File: src/rtl/memshare_rank_pkg.sv
// Shared types and sizing helpers for the VN IB-LUT rank.
// Lane depth depends on whether the lane carries one or two col-sel bits.
package memshare_rank_pkg;

    typedef enum logic [1:0] {
        ST_IDLE,
        ST_LOAD,
        ST_DONE
    } rank_state_t;

    localparam int DEF_NUM_LANE = 4;
    localparam int DEF_MSG_WIDTH = 4;
    localparam int DEF_BANK_NUM = 4;
    localparam logic [3:0] DEF_LANE_CFG = 4'b1010;

    function automatic int lane_depth(input logic cfg_bit, input int msg_width);
        return cfg_bit ? (1 << (msg_width + 2)) : (1 << (msg_width + 1));
    endfunction

    function automatic int rank_depth_max(
        input logic [31:0] cfg,
        input int num_lane,
        input int msg_width
    );
        int d;
        d = 0;
        for (int i = 0; i < num_lane; i++) begin
            if (lane_depth(cfg[i], msg_width) > d) begin
                d = lane_depth(cfg[i], msg_width);
            end
        end
        return d;
    endfunction

    localparam int D_MAX = rank_depth_max(32'(DEF_LANE_CFG), DEF_NUM_LANE, DEF_MSG_WIDTH);
    localparam int BEAT_NUM = D_MAX / DEF_BANK_NUM;

endpackage

File: src/rtl/memshare_iblut_lane.sv
// One VN lane LUT: bank-interleaved remap writes, pipelined reads.
// Writes past this lane's depth are dropped so GP1 lanes skip late beats.
module memshare_iblut_lane
    import memshare_rank_pkg::*;
#(
    parameter bit GP2 = 1'b0,
    parameter int DEPTH = 32,
    parameter int MSG_WIDTH = 4,
    parameter int SEL_WIDTH = 2,
    parameter int BANK_NUM = 4,
    parameter int READ_LAT = 2,
    parameter int BEAT_W = 4
) (
    input  logic                          clk,
    input  logic                          rst,
    input  logic                          wr_en,
    input  logic [BEAT_W-1:0]             beat_cnt,
    input  logic [MSG_WIDTH*BANK_NUM-1:0] wr_data,
    input  logic                          rd_en,
    input  logic [SEL_WIDTH-1:0]          rd_sel,
    input  logic [MSG_WIDTH-1:0]          rd_msg,
    output logic [MSG_WIDTH-1:0]          rd_data
);

    localparam int AW = $clog2(DEPTH);
    localparam int BK_SH = $clog2(BANK_NUM);
    localparam int FW = BEAT_W + BK_SH + 1;

    logic [MSG_WIDTH-1:0] mem [DEPTH];
    logic [MSG_WIDTH-1:0] pipe [READ_LAT];
    logic [FW-1:0]        wa [BANK_NUM];
    logic [AW-1:0]        ra;

    for (genvar k = 0; k < BANK_NUM; k++) begin : g_wa
        assign wa[k] = (FW'(beat_cnt) << BK_SH) | FW'(k);
    end

    if (GP2) begin : g_gp2
        assign ra = AW'({rd_sel[1:0], rd_msg});
    end else begin : g_gp1
        assign ra = AW'({rd_sel[0], rd_msg});
    end

    always_ff @(posedge clk) begin
        for (int k = 0; k < BANK_NUM; k++) begin
            if (wr_en && (wa[k] < FW'(DEPTH))) begin
                mem[wa[k][AW-1:0]] <= wr_data[k*MSG_WIDTH +: MSG_WIDTH];
            end
        end
    end

    // Data is captured at acceptance, so later remap writes cannot leak in.
    always_ff @(posedge clk) begin
        if (rst) begin
            for (int i = 0; i < READ_LAT; i++) begin
                pipe[i] <= '0;
            end
        end else begin
            if (rd_en) begin
                pipe[0] <= mem[ra];
            end
            for (int i = 1; i < READ_LAT; i++) begin
                pipe[i] <= pipe[i-1];
            end
        end
    end

    assign rd_data = pipe[READ_LAT-1];

endmodule

File: src/rtl/memshare_vn_iblut_rank.sv
// Rank of VN IB-LUT lanes with a handshaked remap loader and a
// pipelined valid/ready read path; loads lock out new reads.
module memshare_vn_iblut_rank_seq
    import memshare_rank_pkg::*;
#(
    parameter int NUM_LANE = DEF_NUM_LANE,
    parameter int MSG_WIDTH = DEF_MSG_WIDTH,
    parameter int GP2_COL_SEL_WIDTH = 2,
    parameter logic [NUM_LANE-1:0] LANE_CFG = DEF_LANE_CFG,
    parameter int BANK_NUM = DEF_BANK_NUM,
    parameter int READ_LAT = 2
) (
    input  logic                                   sys_clk,
    input  logic                                   rst,
    input  logic                                   rd_valid_i,
    output logic                                   rd_ready_o,
    input  logic [NUM_LANE*GP2_COL_SEL_WIDTH-1:0]  col_sel_vec_i,
    input  logic [NUM_LANE*MSG_WIDTH-1:0]          c2v_msg_vec_i,
    output logic [NUM_LANE*MSG_WIDTH-1:0]          v2c_msg_vec_o,
    output logic                                   v2c_valid_o,
    input  logic                                   remap_start_i,
    input  logic                                   remap_abort_i,
    input  logic                                   remap_valid_i,
    output logic                                   remap_ready_o,
    input  logic [NUM_LANE*MSG_WIDTH*BANK_NUM-1:0] remap_data_vec_i,
    output logic                                   remap_busy_o,
    output logic                                   remap_done_o
);

    localparam int DMAX = rank_depth_max(32'(LANE_CFG), NUM_LANE, MSG_WIDTH);
    localparam int NBEAT = DMAX / BANK_NUM;
    localparam int BEAT_W = (NBEAT > 1) ? $clog2(NBEAT) : 1;
    localparam int BW = MSG_WIDTH * BANK_NUM;
    localparam int SW = GP2_COL_SEL_WIDTH;

    rank_state_t         state;
    rank_state_t         state_nxt;
    logic [BEAT_W-1:0]   beat_cnt;
    logic [READ_LAT-1:0] rd_vld;
    logic                beat_last;
    logic                beat_fire;
    logic                wr_en;
    logic                rd_fire;

    assign beat_last = (beat_cnt == BEAT_W'(NBEAT - 1));

    always_ff @(posedge sys_clk) begin
        if (rst) begin
            state <= ST_IDLE;
        end else begin
            state <= state_nxt;
        end
    end

    always_comb begin
        state_nxt     = state;
        rd_ready_o    = 1'b0;
        remap_ready_o = 1'b0;
        remap_busy_o  = 1'b0;
        remap_done_o  = 1'b0;
        beat_fire     = 1'b0;
        unique case (state)
            ST_IDLE: begin
                rd_ready_o = !remap_start_i;
                if (remap_start_i) begin
                    state_nxt = ST_LOAD;
                end
            end
            ST_LOAD: begin
                remap_ready_o = 1'b1;
                remap_busy_o  = 1'b1;
                if (remap_abort_i) begin
                    state_nxt = ST_IDLE;
                end else if (remap_valid_i) begin
                    beat_fire = 1'b1;
                    if (beat_last) begin
                        state_nxt = ST_DONE;
                    end
                end
            end
            ST_DONE: begin
                remap_done_o = 1'b1;
                state_nxt    = ST_IDLE;
            end
            default: state_nxt = ST_IDLE;
        endcase
    end

    assign wr_en   = beat_fire && !rst;
    assign rd_fire = rd_valid_i && rd_ready_o;

    // Counter only survives while the loader stays in LOAD.
    always_ff @(posedge sys_clk) begin
        if (rst || (state_nxt != ST_LOAD)) begin
            beat_cnt <= '0;
        end else if (beat_fire) begin
            beat_cnt <= beat_cnt + 1'b1;
        end
    end

    always_ff @(posedge sys_clk) begin
        if (rst) begin
            rd_vld <= '0;
        end else begin
            rd_vld[0] <= rd_fire;
            for (int i = 1; i < READ_LAT; i++) begin
                rd_vld[i] <= rd_vld[i-1];
            end
        end
    end

    assign v2c_valid_o = rd_vld[READ_LAT-1];

    for (genvar i = 0; i < NUM_LANE; i++) begin : g_lane
        memshare_iblut_lane #(
            .GP2       (LANE_CFG[i]),
            .DEPTH     (lane_depth(LANE_CFG[i], MSG_WIDTH)),
            .MSG_WIDTH (MSG_WIDTH),
            .SEL_WIDTH (SW),
            .BANK_NUM  (BANK_NUM),
            .READ_LAT  (READ_LAT),
            .BEAT_W    (BEAT_W)
        ) u_lane (
            .clk      (sys_clk),
            .rst      (rst),
            .wr_en    (wr_en),
            .beat_cnt (beat_cnt),
            .wr_data  (remap_data_vec_i[i*BW +: BW]),
            .rd_en    (rd_fire),
            .rd_sel   (col_sel_vec_i[i*SW +: SW]),
            .rd_msg   (c2v_msg_vec_i[i*MSG_WIDTH +: MSG_WIDTH]),
            .rd_data  (v2c_msg_vec_o[i*MSG_WIDTH +: MSG_WIDTH])
        );
    end

endmodule

File: config.mk
export PLATFORM = ihp-sg13g2
export DESIGN_NAME = memshare_vn_iblut_rank_seq
export DESIGN_NICKNAME = d
export VERILOG_FILES = /design/src/rtl/memshare_rank_pkg.sv /design/src/rtl/memshare_iblut_lane.sv /design/src/rtl/memshare_vn_iblut_rank.sv
export SDC_FILE = /design/constraint.sdc
export NUM_CORES = 1
export LEC_CHECK = 0
export BUFFER_PORTS_ARGS = -buffer_cell sg13g2_buf_2
export CAP_MARGIN = 20
export CORE_AREA = 25 25 380 383
export DETAILED_ROUTE_END_ITERATION = 10
export DIE_AREA = 0 0 405 408
export PLACE_DENSITY = 0.89
export SLEW_MARGIN = 20
export SYNTH_ARGS = -nofsm -noshare
export SYNTH_HDL_FRONTEND = slang
export SYNTH_SLANG_ARGS = --single-unit
File: constraint.sdc
create_clock -name sys_clk -period 1.4 [get_ports sys_clk]
set_input_delay 0.28 -clock sys_clk [delete_from_list [all_inputs] [get_ports sys_clk]]
set_output_delay 0.28 -clock sys_clk [all_outputs]
set_load 0.005 [all_outputs]
==> reports/results.ini, run 1 <==
[detailed_routing]
wl_per_cell_um = 44.4
drtPass1Iterations = 5
drt_iter0_markers = 2084
vias = 25129
final_antenna_net_count = 0
detail_route.vias_per_cell = 6.90
remaining_drc_errors = 0
wirelength_mm = 162

[synth]
leading_post_synthesis_cells_by_cell_area = dfrbpq_1 (57%), mux2_1 (22%), mux4_1 (11%)
synth.ff_latch_count = 808
synth_top_cells_by_count = mux2_1 (829), dfrbpq_1 (808), mux4_1 (198)
postSynthCellCount = 2413
ys_warn_count = 1
synth_ff_type = dfrbpq_1
ys_seq_area_frac = 0.574
yosysMostFrequentCell = mux2_1
synth.distinct_cells = 34
synth.largest_area_cell = dfrbpq_1
mean_syn_cell_area_sq_um = 28.6
synthesis.area_sq_mm = 0.0689
synthDominantCellAreaShare = 0.574

[timing]
fin_setup_tns_ns = -253.99
clock_skew_ns = 0.0176
hold_viol = 0
share_of_the_clock_period_used_by_the_worst_path = 1.33
relSlewSlack = 0.858
fmax_mhz = 536
finalSetupViolCount = 785
final.min_clock_period_ns = 1.86
fanout_violations = 1
rsz0062_at_grt = true
final_critical_path_setup_slack_ns = -0.465
final_max_slew_viol_count = 0
timing_worst_slew_pin_value_ns = 0.355

[power]
netSwitchingPower_mw = 8.85
ir_drop_v = 0.0133
p_per_area_mw_per_mm2 = 631
total_power_mw = 55.5
pwr-share-clk = 0.373
comb_power_share = 0.047
power_frac_seq = 0.581
p_leak_nw = 3280
p_int_mw = 46.7
swShare = 0.159

[clock_network]
clk-insertion-delay-late_ns = 0.36
clk_transition_reported_paths_ns = 0.03
cts_tree = built
tritoncts.num_buffers = 118
cts.htree.levels = 4
clock-root-buffer = buf_16
cts-root-to-sink-buffers = 3
cts.sinks = 808

[worst_hold_path]
worstHoldPathCells = 2
holdCritPathClass = in -> reg
hold_start = remap_data_vec_i[61]
hold_path_end = g_lane[3].u_lane.mem[31][1]

[critical_path]
start_kind = register
worst-endpoint-arrival_ns = 2.09
timing.reg2reg.setup_slack_ns = -0.46
worst_r2r_path_depth = 12
cp-end-kind = register
crit_start = state[0]
critPathMaxFanout = 3
category_of_the_critical_setup_timing_path = reg -> reg
cp.required_ns = 1.63
rr_endpoint = g_lane[3].u_lane.mem[19][0]
timing.rr.start = state[0]

[floorplan]
core_rows = 94
pin_count = 115
n_tap_cell = 0
core_area_sq_mm = 0.126
die_x_um = 405
die_height_um = 408
fp.dieArea_sq_mm = 0.165
initial_core_util = 0.548

[final_layout]
layout.nets = 3726
layout-drive-gt1-share = 0.154
antenna_cells = 0
layout-area-overhead-vs-synth_pct = 27.7
fillers = 4447

[place]
globalplace.congestion = 0.494
place_hpwl_mm = 89.0
port-buffer-count = 112
dpl_ws_ns = -0.377

[grt]
number_of_global_route_vias_before_repair = 24851
globalRouteOverflowTotal = 0
grt_use_total = 0.111
antenna_violations_before_repair = 0
grt_max_degree = 17
grt_pass1_wl_mm = 210

[run_status]
violations_in_the_final_reports = fanout limit, setup timing
run_status = finished, violations left

[flow_run]
cap_viol_max_count = 0

[worst max-delay path: stages (launching register included)]
cell	delay, ns
dfrbpq_1	0.17
nor2b_2	0.11
nand3b_1	0.23
buf_4	0.16
nor3_2	0.16
buf_2	0.14
buf_1	0.08
nand3_1	0.12
buf_8	0.13
buf_1	0.09
buf_8	0.10
buf_16	0.07
mux2_1	0.17
[kinds of logic after synthesis]
logic type	Yosys count	synth area share
other	1	0.000105
buffers and inverters	303	0.0605
flip-flops	808	0.574
XOR/XNOR	4	0.000842
AO/OA/AOI/OAI	82	0.0117
AND/OR/NAND/NOR	188	0.0249
multiplexers	1027	0.328
[metal layers]
layer,vias to the layer above,wire length (um),track usage
Metal1,11346,-,-
Metal2,12455,88100,0.294
Metal5,-,250,0
Metal4,25,12800,0.00766
Metal3,1303,60700,0.156
[how the worst max path moves through the flow]
| stage | depth (start not counted) | end |
|---|---|---|
| floorplan | 8 | g_lane[1].u_lane.pipe[0][2] |
| global placement | 9 | g_lane[0].u_lane.mem[16][0] |
| detailed placement | 9 | g_lane[0].u_lane.mem[16][0] |
| CTS | 11 | g_lane[3].u_lane.mem[47][1] |
| global route | 10 | g_lane[1].u_lane.mem[8][3] |
| finish | 12 | g_lane[3].u_lane.mem[19][0] |
[cell type report]
class | count | area, sq um | area share
tie cells | 808 | 5860 | 0.0666
clock buffers | 129 | 5850 | 0.0665
flip-flops and latches | 808 | 39600 | 0.450
repair buffers | 581 | 11400 | 0.130
inverters | 14 | 76.2 | 0.000866
multi-input cells | 1301 | 25200 | 0.286
[cell usage in the layout, fill, tap and decap left out, types with 2 or more instances in the layout]
master,n
and2_1,5
nand2b_2,3
buf_1,169
nand4_1,17
nor2b_2,2
xnor2_1,4
a221oi_1,6
nand2b_1,23
o21ai_1,37
nand3_1,17
nor3_1,11
buf_2,158
nand2_1,32
dfrbpq_1,808
buf_8,106
tiehi,808
a21o_1,2
mux4_1,198
or2_2,3
nor2b_1,24
buf_16,262
nor3_2,4
or2_1,7
a21oi_1,25
nor2_1,24
or3_1,2
inv_1,14
a22oi_1,12
buf_4,15
nor2_2,6
nand3b_1,3
mux2_1,828
[power by group through the flow]
stage                     Sequential [mW]  Clock [mW]  Combinational [mW]
final                                32.2        20.7                2.60
after global routing                 32.3        21.4                2.74
after CTS                            32.2        20.3                2.36
after detailed placement             32.5           0                2.32
after global placement               32.4           0                2.28
after floorplan                      32.4           0                1.76
[per-stage QoR]
stage | area, sq um | std cells | hold slack (ns) | utilization
after global placement | 77400 | 3433 | 0.263 | 0.615
after floorplan | 74800 | 3220 | 0.246 | -
after CTS | 86400 | 3600 | 0.0720 | 0.686
after global routing | 88000 | 3641 | 0.0451 | 0.699
after detailed placement | 77400 | 3433 | 0.267 | 0.615
final | 88000 | 3641 | 0.130 | 0.699
[sequential cells by signal, summed over array words and instances (netlist names)]
register            flops
state                   2
beat_cnt                4
g_lane.u_lane.mem     768
g_lane.u_lane.pipe     32
rd_vld                  2
[what timing repair did]
| item | CTS | global route |
|---|---|---|
| resized for setup | 208 | 124 |
| hold buffers | 0 | 0 |
| setup endpoints to repair | 768 | 790 |
| pin swaps | 9 | 11 |
| setup buffers | 38 | 64 |
Power figures use the tool's default switching activity.
==> inputs of run 2 (changes only) <==
--- a/config.mk
+++ b/config.mk
@@ -10,7 +10,7 @@
 export CORE_AREA = 25 25 380 383
 export DETAILED_ROUTE_END_ITERATION = 10
 export DIE_AREA = 0 0 405 408
-export PLACE_DENSITY = 0.89
+export PLACE_DENSITY = 0.86
 export SLEW_MARGIN = 20
 export SYNTH_ARGS = -nofsm -noshare
 export SYNTH_HDL_FRONTEND = slang
==> constraint.sdc (replaced) <==
create_clock -name sys_clk -period 1.9 [get_ports sys_clk]
set_input_delay 0.38 -clock sys_clk [delete_from_list [all_inputs] [get_ports sys_clk]]
set_output_delay 0.38 -clock sys_clk [all_outputs]
set_load 0.005 [all_outputs]
==> run 2 against run 1 <==
The run ends with fanout limit unresolved. Combinational power is 36% lower. Design area shrank 8.3%. Routed wire length is 28% lower. Power shrank 28%. Setup slack better by 0.61 ns. Utilization down 5.8 points. Final cell count is 4.1% lower. Register-to-register slack better by 0.61 ns. Critical path depth decreased by 3. Non-clock buffer count fell by 149. Fmax is 6.5% higher. Via count is 17% lower. Highest routed layer unchanged.
==> reports/results.ini, run 2 (synthesis gave the netlist of run 1 again) <==
[timing]
fmax_mhz = 571  ; +6.5%
fanout_violations = 1  ; unchanged
clock_skew_ns = 0.0187  ; +0.00117 ns
final_critical_path_setup_slack_ns = 0.150  ; +0.615 ns
relSlewSlack = 0.845  ; -0.0136
finalSetupViolCount = 0  ; -100%
share_of_the_clock_period_used_by_the_worst_path = 0.921  ; -0.411
final.min_clock_period_ns = 1.75  ; -0.115 ns
final_max_slew_viol_count = 0  ; unchanged
timing_worst_slew_pin_value_ns = 0.389  ; +0.0341 ns
hold_viol = 0  ; unchanged

[detailed_routing]
final_antenna_net_count = 0  ; unchanged
metal3WireLength_mm = 51.4  ; -15%
drt_iter0_markers = 984  ; -53%
wl_per_cell_um = 33.4  ; -25%
vias = 20842  ; -17%
wirelength_mm = 117  ; -28%
metal4RoutedLength_mm = 1.72  ; -86%
drtPass1Iterations = 5  ; unchanged
drt-metal2-wl_mm = 63.3  ; -28%
detail_route.vias_per_cell = 5.97  ; -14%
remaining_drc_errors = 0  ; unchanged

[floorplan]
core_rows = 94  ; unchanged
core_area_sq_mm = 0.126  ; unchanged
initial_core_util = 0.548  ; unchanged
pin_count = 115  ; unchanged
fp.dieArea_sq_mm = 0.165  ; unchanged
die_x_um = 405  ; unchanged
n_tap_cell = 0  ; unchanged
die_height_um = 408  ; unchanged

[power]
ir_drop_v = 0.0105  ; -21%
p_leak_nw = 3440  ; +4.7%
p_per_area_mw_per_mm2 = 498  ; -21%

[critical_path]
rr_endpoint = g_lane[0].u_lane.mem[12][2]
crit_slowest_cell = dfrbpq_1
crit_start = state[0]
cp-end-kind = register
longest_individual_stage_delay_on_the_worst_path_ns = 0.21  ; -0.02 ns
critPathMaxFanout = 8  ; +5
crit_path_end = g_lane[0].u_lane.mem[12][2]
cp.required_ns = 2.13  ; +0.50 ns
worst_r2r_path_depth = 9  ; -3
category_of_the_critical_setup_timing_path = reg -> reg
timing.reg2reg.setup_slack_ns = 0.15  ; +0.61 ns
path_cells = nor2b_2, nand3b_1, buf_4, nor3_2, nand2b_2, nor2_2, buf_8, buf_2, mux2_1
worst-endpoint-arrival_ns = 1.98  ; -0.11 ns
family_of_cells_with_the_greatest_summed_delay_on_the_critical_path = simple AND/OR/NAND/NOR gates
crit_cells = 9  ; -3
timing.rr.start = state[0]
critical_path.n_buffers_inverters = 3  ; -4
start_kind = register

[final_layout]
layout-drive-gt1-share = 0.111  ; -0.0432
final_standard_cell_count_with_taps_included_and_fillers_excluded = 3492  ; -4.1%
layout_commonest_cell = mux2_1
most_frequent_cells_in_the_layout = mux2_1 (829), dfrbpq_1 (808), tiehi (808), mux4_1 (198), buf_2 (186)
layout.nets = 3577  ; -4.0%
largest_register_ff_count = 768  ; unchanged
antenna_cells = 0  ; unchanged
fillers = 5388  ; +21%
layout-area-overhead-vs-synth_pct = 17.1

[clock_network]
clk-insertion-delay-late_ns = 0.36  ; about the same
cts.htree.levels = 4  ; unchanged
cts-root-to-sink-buffers = 3  ; unchanged
clock-root-buffer = buf_16
clk_transition_reported_paths_ns = 0.02  ; about the same
tritoncts.num_buffers = 118  ; unchanged
cts_tree = built
cts.sinks = 808  ; unchanged

[place]
dpl_ws_ns = 0.00656  ; +0.384 ns
port-buffer-count = 112  ; unchanged
place_hpwl_mm = 86.0  ; -3.3%
globalplace.congestion = 0.497  ; +0.63%
place_inst = 3362  ; -2.1%

[flow_run]
cap_viol_max_count = 0  ; unchanged

[grt]
grt_pass1_wl_mm = 178  ; -16%
antenna_violations_before_repair = 0  ; unchanged
number_of_global_route_vias_before_repair = 23226  ; -6.5%
globalRouteOverflowTotal = 0  ; unchanged
grt_use_total = 0.0915  ; -0.0192
grt_max_degree = 17  ; unchanged

[worst_hold_path]
holdCritPathClass = in -> reg

[run_status]
violations_in_the_final_reports = fanout limit
run_status = finished, violations left

-- run 2: cell count changes in the layout (fill, tap and decap cells not counted), sizes merged --
cell / previous run / this run
buf: 710 / 561
-- run 2: where the power goes --
| group | switching [mW] | internal [mW] |
|---|---|---|
| Clock | 4.97 | 9.84 |
| Combinational | 0.794 | 0.877 |
| Sequential | 0.145 | 23.6 |
-- run 2: worst register-to-register path: stages (launching register included) --
cell and delay [ns]:
dfrbpq_1 0.21, nor2b_2 0.15, nand3b_1 0.11, buf_4 0.11, nor3_2 0.18, nand2b_2 0.15
nor2_2 0.19, buf_8 0.15, buf_2 0.17, mux2_1 0.20
-- run 2: worst min-delay path by stage --
stage | slack, ns | startpoint | cells after the start | to
CTS | 0.16 | remap_data_vec_i[20] | 2 | g_lane[1].u_lane.mem[57][0]
global route | 0.12 | rst | 2 | state[1]
detailed placement | 0.26 | g_lane[2].u_lane.pipe[0][0] | 1 | g_lane[2].u_lane.pipe[0][4]
finish | 0.23 | rst | 2 | state[1]
global placement | 0.27 | g_lane[2].u_lane.pipe[0][2] | 1 | g_lane[2].u_lane.pipe[0][6]
floorplan | 0.25 | rd_vld[0] | 1 | rd_vld[1]
-- run 2: layer usage --
layer,vias up,share of wire,GRT usage
Metal5,-,0.0023,0.000613
Metal4,14,0.015,0.000254
Metal3,268,0.44,0.147
Metal2,9540,0.54,0.225
Metal1,11020,-,-
-- run 2: area by class of cell --
class | instances | area [sq um] | area share
Clock buffer | 129 | 5850 | 0.0725
Inverter | 14 | 76.2 | 0.000944
Multi-Input combinational cell | 1301 | 25200 | 0.312
Sequential cell | 808 | 39600 | 0.491
Tie cell | 808 | 5860 | 0.0727
Timing Repair Buffer | 432 | 4150 | 0.0514
-- run 2: metrics by stage --
stage                      util  instance area [sq um]  hold slack [ns]   TNS, ns  power [mW]
after floorplan               -                  74800            0.246         0        25.1
after global placement    0.594                  74800            0.267         0        25.5
after detailed placement  0.594                  74800            0.265         0        25.5
after CTS                 0.641                  80700            0.156         0        40.3
after global routing      0.641                  80700            0.123  -0.00193        41.0
final                     0.641                  80700            0.228         0        40.2
-- run 2: what timing repair did --
| item | 4_1_cts | 5_1_grt |
|---|---|---|
| hold buffers | 0 | 0 |
| gates resized for setup | 0 | 0 |
| setup endpoints to repair | 0 | 306 |
| setup buffers | 0 | 1 |
| endpoints found under the hold margin | 0 | 0 |
